**config.mk**
```make
export PLATFORM = asap7
export DESIGN_NAME = bcd_to_binary_seq_flat
export DESIGN_NICKNAME = d
export VERILOG_FILES = /design/src/rtl/bcd_to_binary_seq_if.sv /design/src/rtl/bcd_to_binary_seq.sv /design/src/flat_wrapper.sv
export SDC_FILE = /design/constraint.sdc
export NUM_CORES = 1
export LEC_CHECK = 0
export BUFFER_PORTS_ARGS = -buffer_cell BUFx2_ASAP7_75t_R
export CAP_MARGIN = 20
export CELL_PAD_IN_SITES_DETAIL_PLACEMENT = 1
export CELL_PAD_IN_SITES_GLOBAL_PLACEMENT = 2
export CORE_MARGIN = 1.2
export CORE_UTILIZATION = 36
export CORNER = TC
export CTS_BUF_LIST = BUFx4_ASAP7_75t_R BUFx8_ASAP7_75t_R
export DETAILED_ROUTE_END_ITERATION = 8
export MAX_ROUTING_LAYER = M5
export PLACE_DENSITY = 0.82
export REMOVE_ABC_BUFFERS = 1
export SLEW_MARGIN = 30
export SYNTH_ARGS = -nofsm -noshare
export SYNTH_HDL_FRONTEND = slang
export SYNTH_SLANG_ARGS = --single-unit
```
**constraint.sdc**
```tcl
# times in ps, capacitances in fF
create_clock -name clk -period 240 [get_ports clk]
set_input_delay 12 -clock clk [delete_from_list [all_inputs] [get_ports clk]]
set_output_delay 12 -clock clk [all_outputs]
set_load 2 [all_outputs]
```
**src/rtl/bcd_to_binary_seq_if.sv**
```systemverilog
// Start/done handshake bundle for the sequential BCD-to-binary converter.
// With BCD_TO_BINARY_SIGN_EN defined, a neg input is added and binary widens by one bit.
interface bcd_to_binary_seq_if #(
  parameter int DIGITS    = 5,
  parameter int BIN_WIDTH = 17
);
`ifdef BCD_TO_BINARY_SIGN_EN
  localparam int OUT_W = BIN_WIDTH + 1;
  logic                neg;
`else
  localparam int OUT_W = BIN_WIDTH;
`endif
  logic                start;
  logic [4*DIGITS-1:0] bcd;
  logic [OUT_W-1:0]    binary;
  logic                busy;
  logic                done;
  logic                err;

`ifdef BCD_TO_BINARY_SIGN_EN
  modport master (output start, bcd, neg, input binary, busy, done, err);
  modport slave  (input start, bcd, neg, output binary, busy, done, err);
`else
  modport master (output start, bcd, input binary, busy, done, err);
  modport slave  (input start, bcd, output binary, busy, done, err);
`endif
endinterface

```
**src/rtl/bcd_to_binary_seq.sv**
```systemverilog
// Sequential reverse double-dabble: packed BCD to binary, one shift/adjust per clock.
// Optional signed result (two's complement, neg input) when BCD_TO_BINARY_SIGN_EN is defined.
module bcd_to_binary_seq #(
  parameter int DIGITS    = 5,
  parameter int BIN_WIDTH = 17
) (
  input  logic                  clk,
  input  logic                  rst,
  bcd_to_binary_seq_if.slave    bus
);
  localparam int BCD_W  = 4 * DIGITS;
  localparam int WORK_W = BCD_W + BIN_WIDTH;
  localparam int CNT_W  = $clog2(BIN_WIDTH + 1);
`ifdef BCD_TO_BINARY_SIGN_EN
  localparam int OUT_W  = BIN_WIDTH + 1;
`else
  localparam int OUT_W  = BIN_WIDTH;
`endif
  localparam logic [CNT_W-1:0] LAST_CNT = CNT_W'(BIN_WIDTH - 1);

  typedef enum logic [0:0] {IDLE = 1'b0, CONV = 1'b1} state_t;

  state_t             state_r;
  logic [CNT_W-1:0]   cnt_r;
  logic [WORK_W-1:0]  work_r;
  logic [WORK_W-1:0]  shift_s;
  logic [WORK_W-1:0]  work_next_s;
  logic [OUT_W-1:0]   binary_r;
  logic [OUT_W-1:0]   result_s;
  logic               busy_r;
  logic               done_r;
  logic               err_r;
  logic               bad_s;
`ifdef BCD_TO_BINARY_SIGN_EN
  logic               neg_r;
  logic [OUT_W-1:0]   mag_s;
`endif

  function automatic logic has_bad_digit(input logic [BCD_W-1:0] v);
    logic bad;
    bad = 1'b0;
    for (int i = 0; i < DIGITS; i++) begin
      bad = bad | (v[4*i +: 4] > 4'd9);
    end
    return bad;
  endfunction

  // Inverse of the add-3 step: a digit that reached 8+ after the shift held a carry of 5.
  function automatic logic [3:0] adjust_digit(input logic [3:0] d);
    return (d >= 4'd8) ? (d - 4'd3) : d;
  endfunction

  // Next work value: shift right, then adjust every BCD nibble independently
  always_comb begin
    shift_s     = {1'b0, work_r[WORK_W-1:1]};
    work_next_s = shift_s;
    for (int i = 0; i < DIGITS; i++) begin
      work_next_s[BIN_WIDTH + 4*i +: 4] = adjust_digit(shift_s[BIN_WIDTH + 4*i +: 4]);
    end
    bad_s = has_bad_digit(bus.bcd);
  end

  // Final result taken from the bin_part of this iteration, negated on request
  always_comb begin
`ifdef BCD_TO_BINARY_SIGN_EN
    mag_s = {1'b0, work_next_s[BIN_WIDTH-1:0]};
    if (neg_r) begin
      result_s = ~mag_s + OUT_W'(1);
    end else begin
      result_s = mag_s;
    end
`else
    result_s = work_next_s[BIN_WIDTH-1:0];
`endif
  end

  // Control FSM, iteration datapath and registered outputs
  always_ff @(posedge clk) begin
    if (rst) begin
      state_r  <= IDLE;
      cnt_r    <= '0;
      work_r   <= '0;
      binary_r <= '0;
      busy_r   <= 1'b0;
      done_r   <= 1'b0;
      err_r    <= 1'b0;
`ifdef BCD_TO_BINARY_SIGN_EN
      neg_r    <= 1'b0;
`endif
    end else begin
      done_r <= 1'b0;
      case (state_r)
        IDLE: begin
          if (bus.start) begin
            if (bad_s) begin
              binary_r <= '0;
              err_r    <= 1'b1;
              done_r   <= 1'b1;
            end else begin
              work_r  <= {bus.bcd, {BIN_WIDTH{1'b0}}};
              cnt_r   <= '0;
              err_r   <= 1'b0;
              busy_r  <= 1'b1;
              state_r <= CONV;
`ifdef BCD_TO_BINARY_SIGN_EN
              neg_r   <= bus.neg;
`endif
            end
          end
        end
        CONV: begin
          work_r <= work_next_s;
          cnt_r  <= cnt_r + CNT_W'(1);
          if (cnt_r == LAST_CNT) begin
            binary_r <= result_s;
            done_r   <= 1'b1;
            busy_r   <= 1'b0;
            state_r  <= IDLE;
          end
        end
        default: begin
          state_r <= IDLE;
          busy_r  <= 1'b0;
        end
      endcase
    end
  end

  assign bus.binary = binary_r;
  assign bus.busy   = busy_r;
  assign bus.done   = done_r;
  assign bus.err    = err_r;
endmodule
```
**src/flat_wrapper.sv**
```systemverilog
// flat-port wrapper written by rule: the top's interface ports become plain ports
module bcd_to_binary_seq_flat 
#(
  parameter int DIGITS    = 5,
  parameter int BIN_WIDTH = 17
)
  (clk, rst, bus_start, bus_bcd, bus_binary, bus_busy, bus_done, bus_err);
  bcd_to_binary_seq_if #(.DIGITS(DIGITS), .BIN_WIDTH(BIN_WIDTH)) bus_i ();
  input  logic clk;
  input  logic rst;
  input wire logic [$bits(bus_i.start)-1:0] bus_start;
  input wire logic [$bits(bus_i.bcd)-1:0] bus_bcd;
  output wire logic [$bits(bus_i.binary)-1:0] bus_binary;
  output wire logic [$bits(bus_i.busy)-1:0] bus_busy;
  output wire logic [$bits(bus_i.done)-1:0] bus_done;
  output wire logic [$bits(bus_i.err)-1:0] bus_err;
  assign bus_i.start = bus_start;
  assign bus_i.bcd = bus_bcd;
  assign bus_binary = bus_i.binary;
  assign bus_busy = bus_i.busy;
  assign bus_done = bus_i.done;
  assign bus_err = bus_i.err;
  bcd_to_binary_seq #(.DIGITS(DIGITS), .BIN_WIDTH(BIN_WIDTH)) u_core (.clk(clk), .rst(rst), .bus(bus_i));
endmodule
```
**asap7_excerpts/config.mk**
```make
# From asap7/config.mk (excerpt)
# The design's config.mk overrides what is set with ?=.
export DONT_USE_CELLS          = *x1p*_ASAP7* *xp*_ASAP7*
export DONT_USE_CELLS          += SDF* ICG*
export IO_PLACER_H             ?= M4
export IO_PLACER_V             ?= M5
export MIN_ROUTING_LAYER       ?= M2
export MIN_CLK_ROUTING_LAYER   ?= M4
export MAX_ROUTING_LAYER       ?= M7
```
**asap7_excerpts/tech.lef**
```lef
# From asap7/lef/asap7_tech_1x_201209.lef (excerpt)
LAYER M1
  TYPE ROUTING ;
  DIRECTION VERTICAL ;
  PITCH 0.036 ;
  WIDTH 0.018 ;
END M1
LAYER M2
  TYPE ROUTING ;
  DIRECTION HORIZONTAL ;
  WIDTH 0.018 ;
  PITCH 0.045 0.036 ;
END M2
LAYER M3
  TYPE ROUTING ;
  DIRECTION VERTICAL ;
  PITCH 0.036 ;
  WIDTH 0.018 ;
END M3
LAYER M4
  TYPE ROUTING ;
  DIRECTION HORIZONTAL ;
  PITCH 0.048 ;
  WIDTH 0.024 ;
END M4
LAYER M5
  TYPE ROUTING ;
  DIRECTION VERTICAL ;
  PITCH 0.048 ;
  WIDTH 0.024 ;
END M5
LAYER M6
  TYPE ROUTING ;
  DIRECTION HORIZONTAL ;
  PITCH 0.064 ;
  WIDTH 0.032 ;
END M6
LAYER M7
  TYPE ROUTING ;
  DIRECTION VERTICAL ;
  PITCH 0.064 ;
  WIDTH 0.032 ;
  TYPE ROUTING ;
  DIRECTION VERTICAL ;
END M7
# From asap7/lef/asap7sc7p5t_28_R_1x_220121a.lef (excerpt)
SITE asap7sc7p5t
  CLASS CORE ;
  SIZE 0.054 BY 0.270 ;
END asap7sc7p5t
```
**asap7_excerpts/setRC.tcl**
```tcl
# From asap7/setRC.tcl (excerpt)
# Resistance in kohm and capacitance in fF, per um of wire. Final timing uses extracted values instead.
set_layer_rc -layer M2 -resistance 4.62311E-02 -capacitance 1.84542E-01
set_layer_rc -layer M3 -resistance 3.63251E-02 -capacitance 1.53955E-01
set_layer_rc -layer M4 -resistance 2.03083E-02 -capacitance 1.89434E-01
set_layer_rc -layer M5 -resistance 1.93005E-02 -capacitance 1.71593E-01
set_layer_rc -layer M6 -resistance 1.18619E-02 -capacitance 1.76146E-01
set_layer_rc -layer M7 -resistance 1.25311E-02 -capacitance 1.47030E-01
set_wire_rc -signal -resistance 3.23151E-02 -capacitance 1.73323E-01
set_wire_rc -clock -resistance 5.13971E-02 -capacitance 1.44549E-01
```
**asap7_excerpts/cells.lib**
```liberty
/* Parts of the Liberty data used for synthesis and timing (excerpt, values as in the source). It
   holds, for a selection of cell families, the type with the most instances after synthesis (run
   1). Some cells of the worst setup path after layout (run 1) are included. Delay tables are given
   for some arcs of that path, cut to the rows and columns near its slews and loads. Where several
   tables fit an arc's edges, the slowest sets its delay; tables that set no delay on this path are
   left out. Further tables are examples, with their first few index points only. All files have the
   units and conditions of the first. Everything else is left out. */
/* asap7/lib/NLDM/asap7sc7p5t_AO_RVT_TT_nldm_211120.lib.gz */
library (asap7sc7p5t_AO_RVT_TT_nldm_211120) {
  delay_model : table_lookup;
  capacitive_load_unit (1,ff);
  leakage_power_unit : "1pW";
  time_unit : "1ps";
  voltage_unit : "1V";
  input_threshold_pct_fall : 50;
  input_threshold_pct_rise : 50;
  nom_temperature : 25;
  nom_voltage : 0.7;
  output_threshold_pct_fall : 50;
  output_threshold_pct_rise : 50;
  slew_lower_threshold_pct_fall : 10;
  slew_lower_threshold_pct_rise : 10;
  slew_upper_threshold_pct_fall : 90;
  slew_upper_threshold_pct_rise : 90;
  operating_conditions (PVT_0P7V_25C) {
    process : 1;
    temperature : 25;
    voltage : 0.7;
  }
  lu_table_template (delay_template_7x7_x1) {
    variable_1 : input_net_transition;
    variable_2 : total_output_net_capacitance;
  }
  cell (AO221x1_ASAP7_75t_R) {
    area : 0.1458;
    pin (Y) {
      direction : output;
      function : "(A1 * A2) + (B1 * B2) + (C)";
      timing () {
        related_pin : "B1";
        timing_sense : positive_unate;
        timing_type : combinational;
        when : "(A1 * !A2 * B2 * !C)";
        cell_rise (delay_template_7x7_x1) {
          index_1 ("80, 160");
          index_2 ("0.72, 1.44");
          values ( \
            "40.9051, 44.8234", \
            "51.5607, 55.7143" \
          );
        }
      }
    }
    pin (A1) {
      direction : input;
      capacitance : 0.47191;
    }
    pin (A2) {
      direction : input;
      capacitance : 0.437606;
    }
    pin (B1) {
      direction : input;
      capacitance : 0.517836;
    }
    pin (B2) {
      direction : input;
      capacitance : 0.484954;
    }
    pin (C) {
      direction : input;
      capacitance : 0.481658;
    }
  }
  cell (AOI21x1_ASAP7_75t_R) {
    area : 0.11664;
    pin (Y) {
      direction : output;
      function : "(!A1 * !B) + (!A2 * !B)";
      timing () {
        related_pin : "B";
        timing_sense : negative_unate;
        timing_type : combinational;
        when : "(A1 * !A2)";
        cell_rise (delay_template_7x7_x1) {
          index_1 ("20, 40, 80");
          index_2 ("2.88, 5.76, 11.52, 23.04");
          values ( \
            "23.5692, 34.8207, 57.2122, 101.641", \
            "30.0869, 41.5055, 63.7484, 108.211", \
            "39.5375, 54.1464, 77.5279, 121.396" \
          );
        }
      }
    }
    pin (A1) {
      direction : input;
      capacitance : 1.11252;
    }
    pin (A2) {
      direction : input;
      capacitance : 0.963289;
    }
    pin (B) {
      direction : input;
      capacitance : 1.13437;
    }
  }
}
/* asap7/lib/NLDM/asap7sc7p5t_INVBUF_RVT_TT_nldm_220122.lib.gz */
library (asap7sc7p5t_INVBUF_RVT_TT_nldm_211120) {
  lu_table_template (delay_template_7x7_x1) {
    variable_1 : input_net_transition;
    variable_2 : total_output_net_capacitance;
  }
  cell (BUFx3_ASAP7_75t_R) {
    area : 0.08748;
    pin (Y) {
      direction : output;
      function : "A";
      timing () {
        related_pin : "A";
        timing_sense : positive_unate;
        timing_type : combinational;
        cell_rise (delay_template_7x7_x1) {
          index_1 ("40, 80");
          index_2 ("5.76, 11.52");
          values ( \
            "32.3295, 40.228", \
            "39.5581, 47.4627" \
          );
        }
      }
    }
    pin (A) {
      direction : input;
      capacitance : 0.62959;
    }
  }
  cell (INVx1_ASAP7_75t_R) {
    area : 0.04374;
    leakage_power () {
      value : 51.1588;
    }
    pin (Y) {
      direction : output;
      function : "!A";
    }
    pin (A) {
      direction : input;
      capacitance : 0.619928;
    }
  }
}
/* asap7/lib/NLDM/asap7sc7p5t_OA_RVT_TT_nldm_211120.lib.gz */
library (asap7sc7p5t_OA_RVT_TT_nldm_211120) {
  cell (OAI21x1_ASAP7_75t_R) {
    area : 0.11664;
    leakage_power () {
      value : 140.085;
    }
    pin (Y) {
      direction : output;
      function : "(!A1 * !A2) + (!B)";
    }
    pin (A1) {
      direction : input;
      capacitance : 1.1124;
    }
    pin (A2) {
      direction : input;
      capacitance : 0.952497;
    }
    pin (B) {
      direction : input;
      capacitance : 1.25069;
    }
  }
}
/* asap7/lib/NLDM/asap7sc7p5t_SEQ_RVT_TT_nldm_220123.lib */
library (asap7sc7p5t_SEQ_RVT_TT_nldm_220123) {
  lu_table_template (delay_template_7x7) {
    variable_1 : input_net_transition;
    variable_2 : total_output_net_capacitance;
  }
  power_lut_template (passive_power_template_7x1) {
    variable_1 : input_transition_time;
  }
  cell (DFFHQNx1_ASAP7_75t_R) {
    area : 0.2916;
    leakage_power () {
      value : 229.737;
    }
    pin (QN) {
      direction : output;
      function : "IQN";
      timing () {
        related_pin : "CLK";
        timing_sense : non_unate;
        timing_type : rising_edge;
        cell_rise (delay_template_7x7) {
          index_1 ("10, 20, 40");
          index_2 ("1.44, 2.88, 5.76, 11.52");
          values ( \
            "53.4897, 61.4278, 74.7336, 98.3684", \
            "56.7494, 64.6866, 77.9935, 101.628", \
            "62.1524, 70.0953, 83.3979, 107.046" \
          );
        }
      }
    }
    pin (CLK) {
      direction : input;
      capacitance : 0.474736;
      internal_power () {
        when : "(!D * !QN)";
        fall_power (passive_power_template_7x1) {
          index_1 ("5, 10");
          values ( \
            "0.573837, 0.570405" \
          );
        }
      }
    }
    pin (D) {
      direction : input;
      capacitance : 0.558822;
    }
    ff (IQN,IQNN) {
      clocked_on : "CLK";
      next_state : "!D";
    }
  }
}
/* asap7/lib/NLDM/asap7sc7p5t_SIMPLE_RVT_TT_nldm_211120.lib.gz */
library (asap7sc7p5t_SIMPLE_RVT_TT_nldm_211120) {
  lu_table_template (delay_template_7x7_x1) {
    variable_1 : input_net_transition;
    variable_2 : total_output_net_capacitance;
  }
  cell (NAND2x1_ASAP7_75t_R) {
    area : 0.08748;
    pin (Y) {
      direction : output;
      function : "(!A) + (!B)";
      timing () {
        related_pin : "A";
        timing_sense : negative_unate;
        timing_type : combinational;
        cell_fall (delay_template_7x7_x1) {
          index_1 ("20, 40, 80");
          index_2 ("1.44, 2.88");
          values ( \
            "13.1409, 17.5877", \
            "16.3091, 21.5071", \
            "20.5129, 27.1652" \
          );
        }
      }
    }
    pin (A) {
      direction : input;
      capacitance : 0.990183;
    }
    pin (B) {
      direction : input;
      capacitance : 0.990331;
    }
  }
  cell (OR2x2_ASAP7_75t_R) {
    area : 0.08748;
    leakage_power () {
      value : 150.186;
    }
    pin (Y) {
      direction : output;
      function : "(A) + (B)";
    }
    pin (A) {
      direction : input;
      capacitance : 0.506717;
    }
    pin (B) {
      direction : input;
      capacitance : 0.520764;
    }
  }
}
```
Word-level counts from Yosys, hierarchy flattened
Index checks and enable logic that the tools add are counted.

Muxes and demuxes: 26. Bitwise operators: 5. Equality and inequality tests: 5. Div/mod/pow operators: 0. Shift-type cells: 0. Reduce and logical (&&, ||, !) cells: 4. Multiply operators: 0. $add $sub $neg: 5. Magnitude comparators: 9.

Operators by type and width (number): 37-bit two-way mux (2); 37-bit case mux with 2 select lines (1); 17-bit two-way mux (3); 17-bit case mux with 2 select lines (1); 4-bit > comparator, second input constant (5); 4-bit >= comparator, second input constant (4); 4-bit two-way mux (4); 4-bit by 2-bit subtractor with 4-bit output, second input constant (4); 5-bit two-way mux (2); 5-bit case mux with 2 select lines (1); 1-bit two-way mux (9); 2-bit != test, second input constant (3); 1-bit case mux with 2 select lines (3); 3-bit AND reduction (2); 5-bit by 1-bit adder with 5-bit output, second input constant (1); 5-bit == test, second input constant (1); 1-bit OR (4); 2-bit AND reduction (2); 2-bit by 1-bit != test with 1-bit output, second input constant (1); 1-bit inverter (1).

Register bits after elaboration: 63. Bits in latches: 0. Logic and storage cells: 61. Bits in read-only memories: 0. Memory bits (writable): 0. Memories: 0.

Longest topological paths before layout
Gate-level depths: netlist (run 1).

Word-level depth: 8. Depth in mapped cells: 8.

Least setup slack after synthesis (run 1)
No wires, ideal clock.

Path kind: register -> register. Start: register u_core.cnt_r[0]. End: register u_core.binary_r[2] (netlist: u_core.bus.binary[2]). Slack: 6.3 ps. Data arrival time: 213.1 ps. Data required time: 219.4 ps. Buffers on the path: 3. Stages on the path, launching flop included: 8. Library setup time: 20.6 ps. Cells stage by stage: DFFHQNx1 > BUFx6f > NAND2x2 > OR4x1 > BUFx6f > BUFx12f > OR4x1 > OAI21x1.

Longest elaborated chain between the ends: 3.

Ends and longest elaborated chain: start: declaration (RTL line bcd_to_binary_seq.sv:24) `logic [CNT_W-1:0] cnt_r;`; start signal: assignment (RTL line bcd_to_binary_seq.sv:113) `cnt_r <= cnt_r + CNT_W'(1);`; 5-bit == test (RTL line bcd_to_binary_seq.sv:114) `if (cnt_r == LAST_CNT) begin`; 2-bit != test (no line); 3-bit AND reduction (no line); end signal: assignment (RTL line bcd_to_binary_seq.sv:115) `binary_r <= result_s;`; end: declaration (RTL line bcd_to_binary_seq.sv:28) `logic [OUT_W-1:0] binary_r;`.

No other way between the ends. A chain may end at the register's enable or synchronous reset.

Worst setup path in the final report (run 1)
Start: register u_core.state_r. End: register u_core.work_r[35].

Longest elaborated chain between the ends: 3. Elaborated cells on any way between the ends: 5.

Ends and longest elaborated chain: start: declaration (RTL line bcd_to_binary_seq.sv:23) `state_t state_r;`; start signal: assignment (RTL line bcd_to_binary_seq.sv:80) `state_r <= IDLE;`; start signal: assignment (RTL line bcd_to_binary_seq.sv:104) `state_r <= CONV;`; start signal: assignment (RTL line bcd_to_binary_seq.sv:118) `state_r <= IDLE;`; 1-bit inverter (no line); 2-bit != test (no line); 2-bit AND reduction (no line); end signal: assignment (RTL line bcd_to_binary_seq.sv:100) `work_r <= {bus.bcd, {BIN_WIDTH{1'b0}}};`; end signal: assignment (RTL line bcd_to_binary_seq.sv:112) `work_r <= work_next_s;`; end: declaration (RTL line bcd_to_binary_seq.sv:25) `logic [WORK_W-1:0] work_r;`.

Parallel ways exist; a longest one is shown, timed or not.

Cells and area after synthesis (run 1), for the excerpt's cell types
Instances and area: DFFHQNx1 (number 62, area 18.079 µm²); INVx1 (number 49, area 2.143 µm²); OAI21x1 (number 29, area 3.383 µm²); OR2x2 (number 17, area 1.487 µm²); AO221x1 (number 8, area 1.166 µm²); BUFx3 (number 6, area 0.525 µm²); NAND2x1 (number 6, area 0.525 µm²); AOI21x1 (number 3, area 0.350 µm²); types not in the excerpt (25) (number 153, area 17.904 µm²); total (number 333, area 45.562 µm²).

Worst setup path after layout (run 1), arc by arc
Loads are pin plus wire capacitance. Wire resistance can move a delay away from a plain table lookup.

Path kind: register -> register. Launch clock arrival: 61.1 ps.

Arcs: DFFHQNx1 (timing arc CLK->QN, edges rise->rise, input wire delay 0.0 ps, slew at the input 20.7 ps, load 4.33 fF, arc delay 71.4 ps, output arrival 132.5 ps); BUFx3 (timing arc A->Y, edges rise->rise, input wire delay 0.4 ps, slew at the input 50.9 ps, load 7.30 fF, arc delay 35.7 ps, output arrival 168.6 ps); NAND2x1 (timing arc A->Y, edges rise->fall, input wire delay 1.3 ps, slew at the input 27.9 ps, load 1.93 fF, arc delay 15.9 ps, output arrival 185.9 ps); AOI21x1 (timing arc B->Y, edges fall->rise, input wire delay 0.2 ps, slew at the input 25.4 ps, load 8.96 fF, arc delay 48.0 ps, output arrival 234.1 ps); AO221x1 (timing arc B1->Y, edges rise->rise, input wire delay 1.8 ps, slew at the input 87.7 ps, load 0.98 fF, arc delay 43.3 ps, output arrival 279.2 ps).

Data arrival time: 279.3 ps. Data required time: 289.1 ps. Slack: 9.8 ps.

==> run_results.csv, run 1 <==
group,metric,value,unit
final_layout,layout-drive-gt1-share,45.6,%
drt,routed_via_density,6.50,
synth,synth-main-ff-cell,"DFFHQNx1",
floorplan,core_area,124,sq um
global_route,use_m3,11.5,%
sta,relSlewSlack,72.5,%
status,status,"complete, no violations",
setup_path,critical_path_class,"reg -> reg",
sta,clock_skew,3.24,ps
cts,clock_sinks,62,
placement,dp.cells,450,
setup_path,endpoint_kind,"flip-flop",
sta,worst_pin_slew,87.9,ps
placement,portBuffers,42,
final_layout,area_growth_syn_to_layout,19.3,%
floorplan,start_util,36.8,%
setup_path,cp_max_fo,11,
sta,hold_viol_final,0,
drt,ant_nets,0,
floorplan,die-area,186,sq um
sta,final-max-slew-violation-count,0,
final_layout,mostFrequentLayoutCells,"BUFx2 (76), DFFHQNx1 (62), INVx1 (48)",
cts,cts_made_buffers,9,
global_route,grt_pass1_vias,3208,
global_route,grtUsageTotal,8.25,%
global_route,grt_util_m4,1.57,%
global_route,grt_max_degree,24,
setup_path,critical-path-max-stage-delay,71,ps
sta,hold_slack,4.41,ps
cts,clkLatencyLatePin,61,ps
setup_path,r2r_slack,10,ps
sta,rsz0062_at_grt,"no",
final_layout,layout.cells.non_filler,499,
sta,fmax,4340,MHz
setup_path,slowest_stage,"DFFHQNx1",
pwr,p_leak,51.6,nW
synth,ys_seq_elements,62,
final_layout,diodes,0,
floorplan,ios,43,
synth,async_flop_share,0,%
final_layout,final_common_cell,"BUFx2",
placement,gp_routability_congestion,0.569,
synth,synth_cell_types,33,
synth,syn_inst,333,
setup_path,critPathTopFamily,"compound AO/OA/AOI/OAI gates",
floorplan,die_h,13.7,microns
placement,dpl.hpwl,664,microns
synth,syn_area,45.6,sq um
cts,clk_pin_slew,21,ps
cts,cts_max_path_buffers,2,
global_route,use_m2,14.9,%
setup_path,path_cells,"BUFx3 -> NAND2x1 -> AOI21x1 -> AO221x1",
synth,syn_avg_cell_area,0.137,sq um
global_route,grt_pass1_wl,1.49,mm
synth,synth-seq-area-share,39.7,%
global_route,grt-busiest-layer,"M2",
sta,period_needed,230,ps
pwr,power_density,11200,mW/mm^2
drt,dr_total_vias,3242,
drt,wl_per_cell,1.84,microns
cts,cts_tree,"built",
drt,drtIter0Drc,96,
cts,cts_htree_levels,3,
setup_path,crit_buf_inv,1,
setup_path,crit_arrival,279,ps
sta,period_share,95.9,%
drt,wirelength,918,microns
sta,setup_viol,0,
final_layout,nNetsFinal,436,
final_layout,finish.utilization,43.9,%
drt,dr.pass1.iters,4,
cts,cts_root_buf,"BUFx4",
synth,ys_warn_count,1,
floorplan,die_w,13.7,microns
drt,drc,0,
global_route,gr-total-overflow,0,
pwr,ir_drop,3.91,mV
job,maxCapViolations,0,
cts,post-cts-setup-buffers,0,
floorplan,row_count,41,
setup_path,critPathLaunchType,"flip-flop",
hold_path,hold_class,"in -> reg",
setup_path,worstPathRequired,289,ps
==> cell usage after synthesis, drive strengths merged, types with 4 or more instances <==
cell type | instances | area, sq um
AND2 | 8 | 0.700
AND3 | 10 | 0.875
AO21 | 4 | 0.365
AO221 | 8 | 1.17
AO32 | 4 | 0.467
BUF | 29 | 2.99
DFFHQN | 62 | 18.1
INV | 49 | 2.14
NAND2 | 7 | 0.671
NOR2 | 9 | 0.787
OA21 | 13 | 1.33
OA211 | 10 | 1.17
OA31 | 4 | 0.875
OAI21 | 29 | 3.38
OAI22 | 18 | 2.62
OR2 | 19 | 1.72
OR3 | 12 | 1.05
OR4 | 18 | 1.94
XNOR2 | 5 | 0.802
==> layout make-up <==
type / instances / area, sq um
flip-flops and latches: 62 / 18.1
clock inverters: 3 / 0.219
well taps: 82 / 2.39
multi-input cells: 193 / 22.4
repair buffers: 98 / 7.70
fillers: 802 / 69.4
clock buffers: 12 / 1.44
inverters: 49 / 2.16
==> state kept, by name (all words and copies together) (netlist names) <==
register           cells
u_core.state_r         1
u_core.bus.err         1
u_core.bus.busy        1
u_core.work_r         36
u_core.cnt_r           5
u_core.bus.done        1
u_core.bus.binary     17
==> cell families after synthesis <==
group,Yosys count,share of synthesized area [%]
compound gates,100,28.4
simple gates,85,17.9
buf+inv,78,11.3
flops,62,39.7
xor+xnor,8,2.82
==> repair_timing <==
item                                    4_1_cts  5_1_grt
hold buffers                                 32        2
resized for setup                             0        1
hold endpoints to repair                     25        2
endpoints found under the setup margin        0        5
==> report_power, final <==
part | internal [mW] | switching [mW] | leakage (nW) | total (mW)
logic | 0.0320 | 0.0376 | 36.0 | 0.0696
registers | 0.310 | 0.00503 | 13.6 | 0.315
clock network | 0.113 | 0.111 | 2.02 | 0.224
==> layer usage <==
layer	up-vias	wire length (microns)
M1	1318	-
M2	1769	406
M3	104	416
M4	51	40
M5	0	55
M6	0	0
M7	-	0
==> worst register-to-register path, stage by stage, from the launching register on <==
cell and delay (ps):
DFFHQNx1 71, BUFx3 36, NAND2x1 17, AOI21x1 48, AO221x1 45
==> through the flow <==
stage / worst slack (ps) / total power [mW] / TNS (ps) / area, sq um
after global routing: 1.49 / 0.626 / 0 / 54.3
after global placement: 10.5 / 0.388 / 0 / 50.2
after CTS: 3.58 / 0.612 / 0 / 54.2
after detailed placement: 2.02 / 0.389 / 0 / 50.2
final: 9.81 / 0.609 / 0 / 54.3
after floorplan: -128 / 0.361 / -4155 / 42.6
==> worst paths after layout <==
path         depth (start not counted)                                  to                     startpoint
max                                  4      u_core.work_r[35]$_SDFFE_PP0P_      u_core.state_r$_SDFF_PP0_
min                                  4  u_core.bus.binary[10]$_SDFFE_PP0P_                            rst
max reg2reg                          4      u_core.work_r[35]$_SDFFE_PP0P_      u_core.state_r$_SDFF_PP0_
min reg2reg                          1       u_core.work_r[1]$_SDFFE_PP0P_  u_core.work_r[1]$_SDFFE_PP0P_
Note: power is estimated with default switching activity, not from simulation.
==> inputs of run 2 (changes only) <==
--- a/config.mk
+++ b/config.mk
@@ -10,12 +10,12 @@
 export CELL_PAD_IN_SITES_DETAIL_PLACEMENT = 1
 export CELL_PAD_IN_SITES_GLOBAL_PLACEMENT = 2
 export CORE_MARGIN = 1.2
-export CORE_UTILIZATION = 36
+export CORE_UTILIZATION = 35
 export CORNER = TC
-export CTS_BUF_LIST = BUFx4_ASAP7_75t_R BUFx8_ASAP7_75t_R
+export CTS_BUF_LIST = BUFx16f_ASAP7_75t_R
 export DETAILED_ROUTE_END_ITERATION = 8
 export MAX_ROUTING_LAYER = M5
-export PLACE_DENSITY = 0.82
+export PLACE_DENSITY = 0.8
 export REMOVE_ABC_BUFFERS = 1
 export SLEW_MARGIN = 30
 export SYNTH_ARGS = -nofsm -noshare
==> run 2 against run 1 <==
Maximum frequency up 0.80%. Count of clock-buffer cells in the layout decreased by 3. Worst hold slack got worse by 1.9 ps. Total power up 31%.
==> run_results.csv, run 2 (synthesized netlist as in run 1, its figures left out) <==
group,metric,value,unit
final_layout,layout.cells.non_filler,475,
final_layout,largest_reg_flops,36,
pwr,power_density,14800,mW/mm^2
cts,cts_max_path_buffers,2,
global_route,grt_pass1_wl,1.49,mm
hold_path,holdPathEnd,"u_core.work_r[20]$_SDFFE_PP0P_",
global_route,gr-total-overflow,0,
setup_path,r2r_slack,12,ps
final_layout,area_growth_syn_to_layout,19.0,%
floorplan,core_area,126,sq um
drt,wl_m2,416,microns
final_layout,layout-drive-gt1-share,41.7,%
setup_path,cp_max_fo,16,
final_layout,top_register,"u_core.work_r",
sta,period_needed,228,ps
sta,period_share,95.1,%
sta,rsz0062_at_grt,"no",
floorplan,ios,43,
floorplan,start_util,36.3,%
cts,clkLatencyLatePin,47,ps
placement,dp.cells,449,
cts,cts_htree_levels,3,
setup_path,critical-path-max-stage-delay,62,ps
floorplan,row_count,41,
cts,cts_made_buffers,9,
sta,hold_viol_final,0,
drt,drc,0,
final_layout,mostFrequentLayoutCells,"DFFHQNx1 (62), BUFx2 (52), INVx1 (50)",
hold_path,hold_class,"in -> reg",
cts,cts_hold_buf,10,
final_layout,final_common_cell,"DFFHQNx1",
pwr,p_leak,52.7,nW
sta,worst_pin_slew,105,ps
setup_path,endpoint_kind,"flip-flop",
setup_path,worstPathRequired,271,ps
sta,clock_skew,4.21,ps
global_route,grt_max_degree,23,
global_route,grtUsageTotal,7.90,%
final_layout,diodes,0,
cts,clock_sinks,62,
placement,dpl.hpwl,666,microns
cts,clk_pin_slew,10,ps
sta,relSlewSlack,67.1,%
floorplan,die_w,13.8,microns
drt,dr.pass1.iters,3,
placement,portBuffers,42,
drt,ant_nets,0,
setup_path,r2r_cells,5,
final_layout,nNetsFinal,411,
status,status,"complete, no violations",
sta,final-max-slew-violation-count,0,
drt,m4_length,37,microns
drt,wl_m3,422,microns
setup_path,critPathLaunchType,"flip-flop",
drt,wl_per_cell,1.96,microns
floorplan,die-area,191,sq um
setup_path,critical_path_class,"reg -> reg",
setup_path,slowest_stage,"DFFHQNx1",
hold_path,hp-start,"bus_bcd[3]",
drt,drtIter0Drc,79,
cts,cts_root_buf,"BUFx16f",
hold_path,min_path_cells,2,
cts,cts_tree,"built",
setup_path,rr_startpoint,"u_core.cnt_r[1]$_SDFFE_PP0P_",
drt,dr_total_vias,3167,
global_route,grt_pass1_vias,3092,
sta,fmax,4380,MHz
placement,gp_routability_congestion,0.600,
setup_path,crit_arrival,259,ps
pwr,ir_drop,4.18,mV
setup_path,r2r_end,"u_core.bus.binary[1]$_SDFFE_PP0P_",
floorplan,die_h,13.8,microns
drt,wirelength,930,microns
sta,setup_viol,0,
job,maxCapViolations,0,
cts,post-cts-setup-buffers,0,
drt,routed_via_density,6.67,
cts,cts_resized,0,
final_layout,finish.utilization,43.2,%
setup_path,path_cells,"NAND2x2 -> OR4x1 -> BUFx6f -> OR4x2 -> OAI21x1",
-- run 2: per-layer routing --
layer  part of all wire, %  global-route usage, %
M2                      45                   14.3
M6                       0                      -
M4                     4.0                   1.40
M5                     5.8                   3.09
M3                      45                   11.1
M7                       0                      -
-- run 2: cell type report --
cell class / count / area (sq um)
timing repair buffer: 73 / 5.86
clock inverter: 7 / 0.496
inverter: 49 / 2.14
clock buffer: 9 / 2.89
tap: 82 / 2.39
sequential: 62 / 18.1
fill: 782 / 71.3
multi-input combinational: 193 / 22.4
-- run 2: worst max-delay path by stage --
stage	startpoint	to	slack (ps)
floorplan	u_core.state_r$_SDFF_PP0_	u_core.bus.binary[0]$_SDFFE_PP0P_	-128
global placement	u_core.cnt_r[1]$_SDFFE_PP0P_	u_core.bus.binary[12]$_SDFFE_PP0P_	12
detailed placement	u_core.cnt_r[1]$_SDFFE_PP0P_	u_core.bus.binary[11]$_SDFFE_PP0P_	10
CTS	u_core.cnt_r[1]$_SDFFE_PP0P_	u_core.bus.binary[1]$_SDFFE_PP0P_	14
global route	u_core.state_r$_SDFF_PP0_	u_core.work_r[18]$_SDFFE_PP0P_	5
finish	u_core.cnt_r[1]$_SDFFE_PP0P_	u_core.bus.binary[1]$_SDFFE_PP0P_	12
-- run 2: per-stage QoR --
step	total power [mW]	hold WS, ps	instance area (sq um)	TNS, ps	worst slack (ps)
floorplan	0.361	6.71	42.6	-4155	-128
global placement	0.389	43.0	50.1	0	12.3
detailed placement	0.389	43.1	50.1	0	9.79
CTS	0.803	0.922	54.2	0	13.9
global route	0.819	1.03	54.2	0	5.18
finish	0.800	2.47	54.2	0	11.7
-- run 2: critical path: cells and delay by family, from the launching register on --
kind / cells / cell delay [ps]
AO/OA/AOI/OAI: 1 / 9
buffers and inverters: 1 / 30
flip-flops: 1 / 62
AND/OR/NAND/NOR: 3 / 110
-- run 2: where the power goes --
group / total [mW] / switching, mW / internal, mW
sequential: 0.321 / 0.00473 / 0.316
clock: 0.415 / 0.149 / 0.267
combinational: 0.0644 / 0.0370 / 0.0273
total: 0.800 / 0.190 / 0.610
==> inputs of run 3 (changes only) <==
--- a/config.mk
+++ b/config.mk
@@ -5,12 +5,13 @@
 export SDC_FILE = /design/constraint.sdc
 export NUM_CORES = 1
 export LEC_CHECK = 0
+export ABC_AREA = 1
 export BUFFER_PORTS_ARGS = -buffer_cell BUFx2_ASAP7_75t_R
 export CAP_MARGIN = 20
 export CELL_PAD_IN_SITES_DETAIL_PLACEMENT = 1
 export CELL_PAD_IN_SITES_GLOBAL_PLACEMENT = 2
 export CORE_MARGIN = 1.2
-export CORE_UTILIZATION = 35
+export CORE_UTILIZATION = 34
 export CORNER = TC
 export CTS_BUF_LIST = BUFx16f_ASAP7_75t_R
 export DETAILED_ROUTE_END_ITERATION = 8
==> run 3 against run 2 <==
Non-clock buffer count increased by 3. Core utilization decreased by 0.98 points. Critical path depth unchanged. First-iteration DRC count decreased by 73%. Clock skew decreased by 0.81 ps. Area after synthesis increased by 11%. Wire length increased by 5.8%. Critical endpoint is now u_core.bus.binary[7]$_SDFFE_PP0P_. Register-to-register slack about the same. Largest cell class unchanged. Final cell count increased by 22%.
==> run_results.csv, run 3 <==
group,metric,value,unit
setup_path,cp_max_fo,16,
synth,ys_seq_elements,62,
synth,synth-seq-area-share,35.7,%
synth,ys_top_cells_by_area,"DFFHQNx1 (36%), AOI21x1 (18%), NAND2x1 (8.3%)",
sta,worst_pin_slew,74.0,ps
synth,ys_warn_count,1,
setup_path,worstPathRequired,270,ps
drt,drc,0,
sta,fin_ws,11.1,ps
setup_path,rr_startpoint,"u_core.cnt_r[0]$_SDFFE_PP0P_",
placement,place_area,56.0,sq um
final_layout,finish.utilization,42.2,%
synth,synth_common_cells,"INVx1 (83), AOI21x1 (79), DFFHQNx1 (62)",
drt,wl_m2,396,microns
synth,syn_inst,420,
floorplan,die_h,14.6,microns
setup_path,slowest_stage,"DFFHQNx1",
final_layout,nNetsFinal,508,
pwr,ir_drop,4.54,mV
final_layout,final.fill_count,953,
synth,yosysTopAreaCellShare,35.7,%
floorplan,start_util,35.1,%
final_layout,layout-drive-gt1-share,21.2,%
synth,yosys.area_share.simple,23.4,%
floorplan,die-area,213,sq um
final_layout,top_register,"u_core.work_r",
cts,clock_sinks,62,
setup_path,r2r_slack,11,ps
setup_path,crit_end,"u_core.bus.binary[7]$_SDFFE_PP0P_",
final_layout,stdcell_area,60.9,sq um
sta,rsz0062_at_grt,"no",
drt,wl_per_cell,1.70,microns
synth,synth_most_common_cell,"INVx1",
drt,m4_length,32,microns
cts,cts_resized,0,
placement,portBuffers,42,
final_layout,area_growth_syn_to_layout,20.3,%
cts,cts_made_buffers,9,
final_layout,mostFrequentLayoutCells,"INVx1 (84), AOI21x1 (79), DFFHQNx1 (62)",
setup_path,critical-path-max-stage-delay,66,ps
sta,fmax,4370,MHz
synth,synth_xor_area_share,0,%
cts,cts_htree_levels,3,
global_route,grt_max_degree,31,
cts,cts_hold_buf,19,
cts,clkLatencyLatePin,47,ps
synth,yosys.area_share.adder,0,%
sta,clock_skew,3.40,ps
synth,synth_compound_area_share,29.1,%
global_route,grt_pass1_vias,3642,
drt,dr.pass1.iters,2,
drt,dr_total_vias,3487,
synth,synth_comb_area_leader,"compound AO/OA/AOI/OAI gates",
synth,synth-main-ff-cell,"DFFHQNx1",
synth,synth_cell_types,23,
cts,post-cts-setup-buffers,0,
drt,ant_nets,0,
sta,hold_viol_final,0,
sta,relSlewSlack,76.9,%
setup_path,critical_path_class,"reg -> reg",
cts,cts_tree,"built",
setup_path,endpoint_kind,"flip-flop",
sta,period_share,95.4,%
pwr,p_leak,56.4,nW
final_layout,diodes,0,
job,maxCapViolations,0,
final_layout,final_common_cell,"INVx1",
setup_path,critPathLaunchType,"flip-flop",
synth,async_flop_share,0,%
floorplan,ios,43,
hold_path,hold_class,"in -> reg",
final_layout,largest_reg_flops,36,
sta,final-max-slew-violation-count,0,
drt,drtIter0Drc,21,
synth,syn_area,50.6,sq um
global_route,gr-total-overflow,0,
sta,setup_viol,0,
pwr,power_density,13500,mW/mm^2
placement,gp_routability_congestion,0.571,
cts,cts_max_path_buffers,2,
drt,wirelength,984,microns
global_route,grt_pass1_wl,1.66,mm
placement,post-place-ws,13.1,ps
synth,syn_avg_cell_area,0.121,sq um
status,status,"complete, no violations",
setup_path,crit_arrival,259,ps
global_route,grtUsageTotal,7.87,%
floorplan,row_count,44,
synth,post-synth-top-area-cell,"DFFHQNx1",
setup_path,path_cells,"NAND2x1 -> NOR2x2 -> INVx5 -> NAND3x1 -> AOI21x1",
setup_path,r2r_cells,5,
pwr,finalPower,0.822,mW
drt,wl_m3,499,microns
placement,dpl.hpwl,716,microns
setup_path,r2r_end,"u_core.bus.binary[7]$_SDFFE_PP0P_",
floorplan,die_w,14.6,microns
drt,routed_via_density,6.03,
setup_path,cp-startpoint,"u_core.cnt_r[0]$_SDFFE_PP0P_",
floorplan,core_area,144,sq um
cts,cts_root_buf,"BUFx16f",
cts,clk_pin_slew,10,ps
sta,period_needed,229,ps
sta,hold_slack,6.95,ps
run 3: cell types whose count changed after synthesis, moves of 11 or more:
cell / change
AO21x1: +12
AOI21x1: +76
INVx1: +34
NAND2x1: +42
NAND3x1: +18
NOR2x1: +25
OA21x2: -11
OAI22x1: -18
OR2x2: -17
OR4x1: -11
run 3: area by class of cell:
| type | count | area [sq um] | share of cell area (%) |
|---|---|---|---|
| multi-input cells | 249 | 26.6 | 43.7 |
| inverters | 87 | 3.94 | 6.46 |
| clock inverters | 6 | 0.335 | 0.551 |
| well taps | 88 | 2.57 | 4.21 |
| flip-flops and latches | 62 | 18.1 | 29.7 |
| clock buffers | 10 | 3.21 | 5.27 |
| repair buffers | 76 | 6.17 | 10.1 |
run 3: logic make-up (layout without fill, tap and decap cells):
logic type,Yosys count,count (layout)
compound gates,130,130
buf+inv,109,179
flops,62,62
simple gates,119,119
run 3: worst min-delay path by stage:
stage | startpoint | end | slack, ps | cells past startpoint
2_1_floorplan | rst | u_core.bus.binary[10]$_SDFFE_PP0P_ | 7 | 1
3_3_place_gp | bus_bcd[19] | u_core.work_r[36]$_SDFFE_PP0P_ | 40 | 3
3_5_place_dp | bus_bcd[12] | u_core.work_r[29]$_SDFFE_PP0P_ | 40 | 3
4_1_cts | bus_bcd[12] | u_core.work_r[29]$_SDFFE_PP0P_ | 6 | 4
5_1_grt | bus_bcd[12] | u_core.work_r[29]$_SDFFE_PP0P_ | 7 | 4
6_report | bus_bcd[12] | u_core.work_r[29]$_SDFFE_PP0P_ | 7 | 4
run 3: critical path: cells and delay by family, from the launching register on:
| family | cells | cell delay (ps) |
|---|---|---|
| buf+inv | 1 | 35 |
| compound gates | 1 | 14 |
| simple gates | 3 | 92 |
| flops | 1 | 66 |
run 3: routing by layer:
layer	up-vias	global-route usage (%)	share of wire, %
M1	1446	-	-
M2	1902	12.6	40
M3	91	12.5	51
M4	48	1.15	3.3
M5	0	3.13	5.6
M6	0	-	0
M7	-	-	0
run 3: where the power goes:
part / switching (mW) / internal, mW
clock network: 0.143 / 0.290
registers: 0.00351 / 0.316
logic: 0.0464 / 0.0242
total: 0.192 / 0.630
run 3: metrics by stage:
step           std cells  setup TNS (ps)
3_3_place_gp         543               0
6_report             578               0
3_5_place_dp         543               0
2_1_floorplan        398          -13569
4_1_cts              578               0
5_1_grt              578               0
